File: config.mk
export PLATFORM = ihp-sg13g2
export DESIGN_NAME = axi4_lite_reduc_reg_bank
export DESIGN_NICKNAME = d
export VERILOG_FILES = /design/src/rtl/axi4_lite_reduc_reg_bank.sv
export SDC_FILE = /design/constraint.sdc
export NUM_CORES = 1
export LEC_CHECK = 0
export BUFFER_PORTS_ARGS = -buffer_cell sg13g2_buf_2
export CORE_ASPECT_RATIO = 0.6
export CORE_MARGIN = 17
export CORE_UTILIZATION = 50
export CTS_CLUSTER_SIZE = 5
export DETAILED_ROUTE_END_ITERATION = 6
export PLACE_DENSITY = 0.69
export SYNTH_ARGS = -nofsm -noshare
export SYNTH_HDL_FRONTEND = slang
export SYNTH_SLANG_ARGS = --single-unit
File: constraint.sdc
create_clock -name clk -period 3.5 [get_ports clk]
set_clock_uncertainty 0.2 [all_clocks]
set_input_delay 0 -clock clk [delete_from_list [all_inputs] [get_ports clk]]
set_output_delay 0 -clock clk [all_outputs]
set_load 0.01 [all_outputs]
File: src/rtl/axi4_lite_reduc_reg_bank.sv
`timescale 1ns/1ps
// axi4_lite_reduc_reg_bank
//   AXI4-Lite slave register bank with NUM_CH channels. Each channel has a
//   data register and a mode register. The channel produces a registered
//   reduction of its data word: OR, AND, XOR or popcount.
//
//   Word map, where N = NUM_CH and index = addr >> log2(DATA_W/8):
//     0 .. N-1     data[i]    read/write, byte strobes honoured
//     N .. 2N-1    mode[i]    read/write, bits [1:0], written only when wstrb[0]=1
//     2N .. 3N-1   result[i]  read-only, zero-extended reduction result
//     3N           irq_status read/write-1-to-clear (only with the IRQ option)
//     any other    SLVERR, reads return 0
//
//   Optional feature macro: AXI4_LITE_REDUC_REG_BANK_IRQ_EN
//     Adds the irq_status register and the reduc_irq output.
//
// Ports:
//   clk, arst_n           clock and asynchronous active-low reset
//   aw*/w*/b*             AXI4-Lite write address, write data and write response channels
//   ar*/r*                AXI4-Lite read address and read data channels
//   reduc_out             channel results; channel i is at [i*RES_W +: RES_W]
//   reduc_irq             registered OR of irq_status (IRQ option only)
module axi4_lite_reduc_reg_bank #(
  parameter int ADDR_W = 8,
  parameter int DATA_W = 32,
  parameter int NUM_CH = 4,
  localparam int RES_W = $clog2(DATA_W) + 1
) (
  input  logic                    clk,
  input  logic                    arst_n,
  input  logic [ADDR_W-1:0]       awaddr,
  input  logic                    awvalid,
  output logic                    awready,
  input  logic [DATA_W-1:0]       wdata,
  input  logic [DATA_W/8-1:0]     wstrb,
  input  logic                    wvalid,
  output logic                    wready,
  output logic [1:0]              bresp,
  output logic                    bvalid,
  input  logic                    bready,
  input  logic [ADDR_W-1:0]       araddr,
  input  logic                    arvalid,
  output logic                    arready,
  output logic [DATA_W-1:0]       rdata,
  output logic [1:0]              rresp,
  output logic                    rvalid,
  input  logic                    rready,
  output logic [NUM_CH*RES_W-1:0] reduc_out
`ifdef AXI4_LITE_REDUC_REG_BANK_IRQ_EN
  ,
  output logic                    reduc_irq
`endif
);

  localparam int STRB_W = DATA_W / 8;
  localparam int ADDR_LSB = $clog2(STRB_W);
  localparam int CH_W = (NUM_CH > 1) ? $clog2(NUM_CH) : 1;
  localparam int unsigned N = NUM_CH;

  typedef enum logic [2:0] {K_DATA, K_MODE, K_RES, K_IRQ, K_BAD} kind_e;
  typedef enum logic {W_IDLE, W_RESP} w_state_e;
  typedef enum logic {R_IDLE, R_RESP} r_state_e;

  function automatic int unsigned word_idx(input logic [ADDR_W-1:0] a);
    return 32'(a >> ADDR_LSB);
  endfunction

  function automatic kind_e dec_kind(input int unsigned idx);
    if (idx < N) return K_DATA;
    else if (idx < 2 * N) return K_MODE;
    else if (idx < 3 * N) return K_RES;
`ifdef AXI4_LITE_REDUC_REG_BANK_IRQ_EN
    else if (idx == 3 * N) return K_IRQ;
`endif
    else return K_BAD;
  endfunction

  function automatic logic [CH_W-1:0] dec_ch(input int unsigned idx);
    if (idx < N) return CH_W'(idx);
    else if (idx < 2 * N) return CH_W'(idx - N);
    else return CH_W'(idx - 2 * N);
  endfunction

  logic [DATA_W-1:0] data_q  [NUM_CH];
  logic [1:0]        mode_q  [NUM_CH];
  logic [RES_W-1:0]  reduc_q [NUM_CH];
  logic [RES_W-1:0]  reduc_d [NUM_CH];

  w_state_e          w_state;
  r_state_e          r_state;
  logic [ADDR_W-1:0] aw_addr_q;
  logic [DATA_W-1:0] w_data_q;
  logic [STRB_W-1:0] w_strb_q;

  kind_e             w_kind;
  logic [CH_W-1:0]   w_ch;
  logic              w_ok;
  logic              commit;

  int unsigned       r_idx;
  kind_e             r_kind;
  logic [CH_W-1:0]   r_ch;
  logic [DATA_W-1:0] rd_mux;

  assign w_kind = dec_kind(word_idx(aw_addr_q));
  assign w_ch   = dec_ch(word_idx(aw_addr_q));
  assign w_ok   = (w_kind == K_DATA) || (w_kind == K_MODE) || (w_kind == K_IRQ);

  // Both readies are low in W_IDLE exactly when AW and W have both been latched.
  assign commit = (w_state == W_IDLE) && !awready && !wready;

  // Write channel: AW and W latch independently, then commit and respond.
  always_ff @(posedge clk or negedge arst_n) begin
    if (!arst_n) begin
      w_state   <= W_IDLE;
      awready   <= 1'b1;
      wready    <= 1'b1;
      bvalid    <= 1'b0;
      bresp     <= 2'b00;
      aw_addr_q <= '0;
      w_data_q  <= '0;
      w_strb_q  <= '0;
    end else begin
      case (w_state)
        W_IDLE: begin
          if (awvalid && awready) begin
            aw_addr_q <= awaddr;
            awready   <= 1'b0;
          end
          if (wvalid && wready) begin
            w_data_q <= wdata;
            w_strb_q <= wstrb;
            wready   <= 1'b0;
          end
          if (commit) begin
            bvalid  <= 1'b1;
            bresp   <= w_ok ? 2'b00 : 2'b10;
            w_state <= W_RESP;
          end
        end
        W_RESP: begin
          if (bready) begin
            bvalid  <= 1'b0;
            awready <= 1'b1;
            wready  <= 1'b1;
            w_state <= W_IDLE;
          end
        end
        default: w_state <= W_IDLE;
      endcase
    end
  end

  always_ff @(posedge clk or negedge arst_n) begin
    if (!arst_n) begin
      for (int i = 0; i < NUM_CH; i++) begin
        data_q[i] <= '0;
        mode_q[i] <= '0;
      end
    end else if (commit) begin
      if (w_kind == K_DATA) begin
        for (int b = 0; b < STRB_W; b++) begin
          if (w_strb_q[b]) data_q[w_ch][8*b +: 8] <= w_data_q[8*b +: 8];
        end
      end else if (w_kind == K_MODE && w_strb_q[0]) begin
        mode_q[w_ch] <= w_data_q[1:0];
      end
    end
  end

  // Reduction of the stored data; popcount width RES_W holds DATA_W without overflow.
  always_comb begin
    for (int i = 0; i < NUM_CH; i++) begin
      reduc_d[i] = '0;
      case (mode_q[i])
        2'd0: reduc_d[i] = RES_W'(|data_q[i]);
        2'd1: reduc_d[i] = RES_W'(&data_q[i]);
        2'd2: reduc_d[i] = RES_W'(^data_q[i]);
        default: begin
          for (int b = 0; b < DATA_W; b++) reduc_d[i] = reduc_d[i] + RES_W'(data_q[i][b]);
        end
      endcase
    end
  end

  always_ff @(posedge clk or negedge arst_n) begin
    if (!arst_n) begin
      for (int i = 0; i < NUM_CH; i++) reduc_q[i] <= '0;
    end else begin
      for (int i = 0; i < NUM_CH; i++) reduc_q[i] <= reduc_d[i];
    end
  end

  for (genvar g = 0; g < NUM_CH; g++) begin : g_out
    assign reduc_out[g*RES_W +: RES_W] = reduc_q[g];
  end

`ifdef AXI4_LITE_REDUC_REG_BANK_IRQ_EN
  logic [NUM_CH-1:0] irq_status;
  logic [NUM_CH-1:0] irq_set;
  logic [NUM_CH-1:0] irq_clr;

  // A change is set in the same edge the result register takes its new value;
  // set takes priority over a simultaneous write-1-to-clear.
  always_comb begin
    irq_clr = '0;
    if (commit && w_kind == K_IRQ) irq_clr = w_data_q[NUM_CH-1:0];
    for (int i = 0; i < NUM_CH; i++) irq_set[i] = (reduc_d[i] != reduc_q[i]);
  end

  always_ff @(posedge clk or negedge arst_n) begin
    if (!arst_n) begin
      irq_status <= '0;
      reduc_irq  <= 1'b0;
    end else begin
      irq_status <= (irq_status & ~irq_clr) | irq_set;
      reduc_irq  <= |irq_status;
    end
  end
`endif

  always_comb begin
    r_idx  = word_idx(araddr);
    r_kind = dec_kind(r_idx);
    r_ch   = dec_ch(r_idx);
    rd_mux = '0;
    case (r_kind)
      K_DATA: rd_mux = data_q[r_ch];
      K_MODE: rd_mux = DATA_W'(mode_q[r_ch]);
      K_RES:  rd_mux = DATA_W'(reduc_q[r_ch]);
`ifdef AXI4_LITE_REDUC_REG_BANK_IRQ_EN
      K_IRQ:  rd_mux = DATA_W'(irq_status);
`endif
      default: rd_mux = '0;
    endcase
  end

  // Read data is captured at the AR handshake, so a write committing in the
  // same edge is not yet visible to it.
  always_ff @(posedge clk or negedge arst_n) begin
    if (!arst_n) begin
      r_state <= R_IDLE;
      arready <= 1'b1;
      rvalid  <= 1'b0;
      rdata   <= '0;
      rresp   <= 2'b00;
    end else begin
      case (r_state)
        R_IDLE: begin
          if (arvalid && arready) begin
            rdata   <= rd_mux;
            rresp   <= (r_kind == K_BAD) ? 2'b10 : 2'b00;
            rvalid  <= 1'b1;
            arready <= 1'b0;
            r_state <= R_RESP;
          end
        end
        R_RESP: begin
          if (rready) begin
            rvalid  <= 1'b0;
            arready <= 1'b1;
            r_state <= R_IDLE;
          end
        end
        default: r_state <= R_IDLE;
      endcase
    end
  end

endmodule
# Word-level counts from Yosys, hierarchy flattened
# Index checks and enable logic that the tools add are counted.
# classes
n_addsub	128
n_lt_le_gt_ge	9
n_eq_ne	19
n_mux	71
n_bitwise	5
n_reduce_logical	39
# ops
operator	n
two-way mux 128 bit	10
adder 6 x 1 -> 6 bit	104
bitwise mux 128 bit	4
demux 32 bit (select 2 bit)	4
AND reduction 32 bit	4
OR reduction 32 bit	4
parity 32 bit	4
two-way mux 32 bit	3
one-hot mux 32 bit (3 select lines)	1
one-hot mux 6 bit (3 select lines)	4
binary-select mux 32 bit (select 2 bit)	1
adder 5 x 1 -> 6 bit	4
less-than comparator 6 x 4 -> 1 bit (second input constant)	4
two-way mux 24 bit	1
adder 4 x 1 -> 5 bit	4
two-way mux 2 bit	9
two-way mux 3 bit	6
AND reduction 2 bit	9
adder 3 x 1 -> 4 bit	4
two-way mux 16 bit	1
one-hot mux 1 bit (2 select lines)	7
two-way mux 1 bit	13
adder 2 x 1 -> 3 bit	4
binary-select mux 6 bit (select 2 bit)	1
other kinds (25)	61
# totals
regBits	247
output_inout_bits	65
word_cells	296

# Longest topological paths before layout
# logic_depth
ltp_word	32
mapped_depth	19
ltp_nobuf	14

# Worst setup path after synthesis
# Ideal clock, no wire load.
# synth_timing
kind	register to register
from	reg data_q[7] (netlist bit)
to	reg reduc_q, in the netlist reduc_out[22]
setup_time_ns	0.125
arrival_ns	2.401
t_required_ns	3.175
path_slack_ns	0.774
stages_incl_launch_ff	20
n_path_buf	5
path_cell_list	dfrbpq_1 > buf_8 > xnor2_1 > buf_2 > xnor2_1 > xnor2_1 > xnor2_1 > xnor2_1 > buf_2 > mux2_1 > a221oi_1 > and4_1 > and3_1 > buf_1 > o21ai_1 > a221oi_1 > o21ai_1 > buf_2 > a22oi_1 > nand3_1
# synth_lines
element	line	text
start: declaration	84	logic [DATA_W-1:0] data_q [NUM_CH];
start signal: indexed assignment	163	if (w_strb_q[b]) data_q[w_ch][8*b +: 8] <= w_data_q[8*b +: 8];
end: declaration	86	logic [RES_W-1:0] reduc_q [NUM_CH];

==> flow_summary.yaml <==
status:
  status: "finished clean"
timing:
  finalSetupViolCount: 0
  fin_setup_tns_ns: 0
  slew_headroom_pct: 65.66
  grt_setup_unrepaired: "no"
  finalHoldViolCount: 0
  period_needed_ns: 3.381
  drv_slew: 0
  timing.final.crit_share_pct: 96.61
  drv_fanout: 0
  max_freq_mhz: 295.7
  worst_slack_ns: 0.1185
  worstMarginPinSlew_ns: 0.8610
cells_and_area:
  drive_gt1_share_pct: 10.77
  final_nets: 2087
  antennaDiodeCount: 0
  final_cell_area_sq_um: 34800
  num-fill-cells: 3297
  area_delta_synth_final_pct: 10.13
  fin_util_pct: 55.72
floorplan:
  die-height_um: 228.7
  num_rows: 51
  start_util_pct: 50.59
  io_pins: 124
  die_w_um: 358.5
  tap_cells: 0
  die_area_sq_um: 82010
  core-area_sq_um: 62460
place:
  io_buffers: 117
  post_dp_cell_area_sq_um: 30900
  pre_cts_slack_ns: 0.2746
  hpwl_um: 60920
  gp_congestion: 0.5446
grt:
  grt_max_degree: 9
  grt_antenna_before_repair: 0
  track_usage_pct: 11.89
  grt_pass1_wl_um: 110500
  first_global_vias: 14380
  overflow: 0
logic_synthesis:
  synth_cell_types: 41
  synth_top_area_cell: "dfrbpq_1"
  synthCells: 1945
  synth.area.top_cells: "dfrbpq_1 38%, mux2_1 11%, xnor2_1 7.6%"
  synth_common_cells: "243 x dfrbpq_1, 211 x buf_1, 197 x mux2_1"
  synth_top_area_share_pct: 37.68
  ys_seq_area_share_pct: 37.68
  yosysWarnings: 1
  ys.flop_type: "dfrbpq_1"
  yosysMostFrequentCell: "dfrbpq_1"
  synth-seq-cells: 243
  synthesis.area_sq_um: 31600
  avgSynthCellArea_sq_um: 16.25
worst_hold_path:
  min_path_cells: 3
  hold_class: "input port to flip-flop"
power_and_ir_drop:
  netSwitchingFraction_pct: 35.60
  p_sw_mw: 5.779
  p_leak_nw: 1974
  p_seq_share_pct: 33.8
  clock_power_share_pct: 23.2
  power_density_nw_per_um2: 466.5
  combPwrFrac_pct: 42.9
  vdd_drop_max_uv: 11820
  internal_power_mw: 10.45
worst_setup_path:
  worstRegToRegCells: 15
  crit_required_ns: 3.43
  cp_max_fo: 8
  cp-end-kind: "flip-flop"
  arrival_ns: 3.32
  critPathKind: "flip-flop to flip-flop"
  critPathLaunchType: "flip-flop"
clocking:
  cts_tree: "done"
  ctsHtreeMaxLevel: 3
  clockBufferDepth: 3
  clk_pin_slew_worst_paths_ns: 0.02
  cts_root_buffer: "buf_16"
  post_cts_resized: 0
  insertion_delay_ns: 0.29
  cts_inserted_buffers: 58
  clock-sinks: 243
detailed_routing:
  ant_nets: 0
  wl_um: 76000
  num_vias: 14260
  routedWlPerCell_um: 37.36
  dr.pass1.iters: 5
  initialDrtViolationCount: 926
  drc_errors: 0
  via_per_inst: 7.010
job:
  drv_cap: 0
-- cell usage in the layout (no fill, tap or decap), drive strengths merged, types with 30 or more instances in the layout --
| cell type | synthesis | routed |
|---|---|---|
| a21oi | 85 | 85 |
| a22oi | 57 | 57 |
| buf | 284 | 316 |
| dfrbpq | 243 | 243 |
| dlygate4sd3 | 0 | 55 |
| inv | 75 | 76 |
| mux2 | 201 | 201 |
| mux4 | 40 | 40 |
| nand2 | 129 | 129 |
| nand2b | 30 | 30 |
| nand3 | 69 | 69 |
| nand4 | 38 | 38 |
| nor2 | 122 | 122 |
| nor3 | 50 | 50 |
| nor4 | 39 | 39 |
| o21ai | 113 | 113 |
| or2 | 40 | 40 |
| xnor2 | 166 | 166 |
| xor2 | 38 | 38 |
-- registers in the layout (all words and copies together) (netlist names) --
name       count
bresp          1
w_state        1
bvalid         1
awready        1
r_state        1
wready         1
rvalid         1
data_q       128
rresp          1
aw_addr_q      6
mode_q         8
w_strb_q       4
arready        1
reduc_out     24
w_data_q      32
rdata         32
-- critical path, cell delays in order, from the launching register on --
cell	delay (ns)
dfrbpq_1	0.29
xnor2_1	0.18
xnor2_1	0.28
a21oi_1	0.12
o21ai_1	0.39
buf_1	0.17
nand2_1	0.09
xnor2_1	0.24
mux2_1	0.20
and4_1	0.24
nor4_1	0.08
nor4_2	0.18
nand2_2	0.11
o21ai_1	0.23
nand2_2	0.08
a221oi_1	0.14
-- logic make-up (layout without fill, tap and decap cells) --
group	count (synthesis)	in the layout	share of synthesized area, %
and+or+nand+nor	598	598	17.06
DFF	243	243	37.68
buffers and inverters	359	447	9.849
other	1	2	0.02297
muxes	241	241	16.39
AOI/OAI and AO/OA	299	299	9.629
xor gates and xnor gates	204	204	9.372
-- repair_timing --
action / in CTS / in global routing
hold buffers: 55 / 0
setup buffers: 0 / 6
hold endpoints to repair: 74 / 0
setup endpoints to repair: 0 / 2
-- per-layer routing --
layer	global-route usage, %	share of wire, %	wire [um]	vias up
Metal1	-	-	-	7034
Metal2	23.95	43	32450	6638
Metal3	22.93	52	39760	534
Metal4	0.3971	3.8	2891	53
Metal5	0.2834	1.2	894	-
-- power by group through the flow --
stage	Combinational (mW)	Sequential, mW	Clock (mW)
floorplan	6.17	4.82	0
global placement	6.45	5.47	0
detailed placement	6.66	5.50	0
CTS	6.74	5.47	3.76
global route	7.55	5.57	3.88
finish	6.97	5.49	3.77
-- final cells by class --
type	count	area, sq um	area share, %
Inverter	75	408.2	1.173
Tie cell	2	14.52	0.04171
Sequential cell	243	11900	34.21
Multi-Input combinational cell	1342	16570	47.63
Clock buffer	65	2948	8.472
Clock inverter	1	7.258	0.02086
Timing Repair Buffer	306	2943	8.457
-- path summary, 6_finish.rpt --
kind	to	slack, ns	start
worst max register to register	reduc_out[10]$_DFF_PN0_	0.12	data_q[69]$_DFFE_PN0P_
worst min-delay path	r_state$_DFF_PN0_	0.06	rready
worst max-delay path	reduc_out[10]$_DFF_PN0_	0.12	data_q[69]$_DFFE_PN0P_
worst min register to register	rresp[1]$_DFFE_PN0P_	0.10	rresp[1]$_DFFE_PN0P_
min in group asynchronous	w_data_q[11]$_DFFE_PN0P_	0.13	arst_n
max in group asynchronous	rdata[5]$_DFFE_PN0P_	1.78	arst_n
-- stage by stage --
stage / hold slack [ns] / cells / total power [mW]
after floorplan: -0.1262 / 1946 / 10.99
after global placement: -0.05104 / 1907 / 11.92
after detailed placement: -0.03304 / 1907 / 12.15
after CTS: 0.007051 / 2028 / 15.97
after global routing: 0.03013 / 2034 / 17.00
final: 0.05516 / 2034 / 16.23
(Power assumes the default switching activity.)
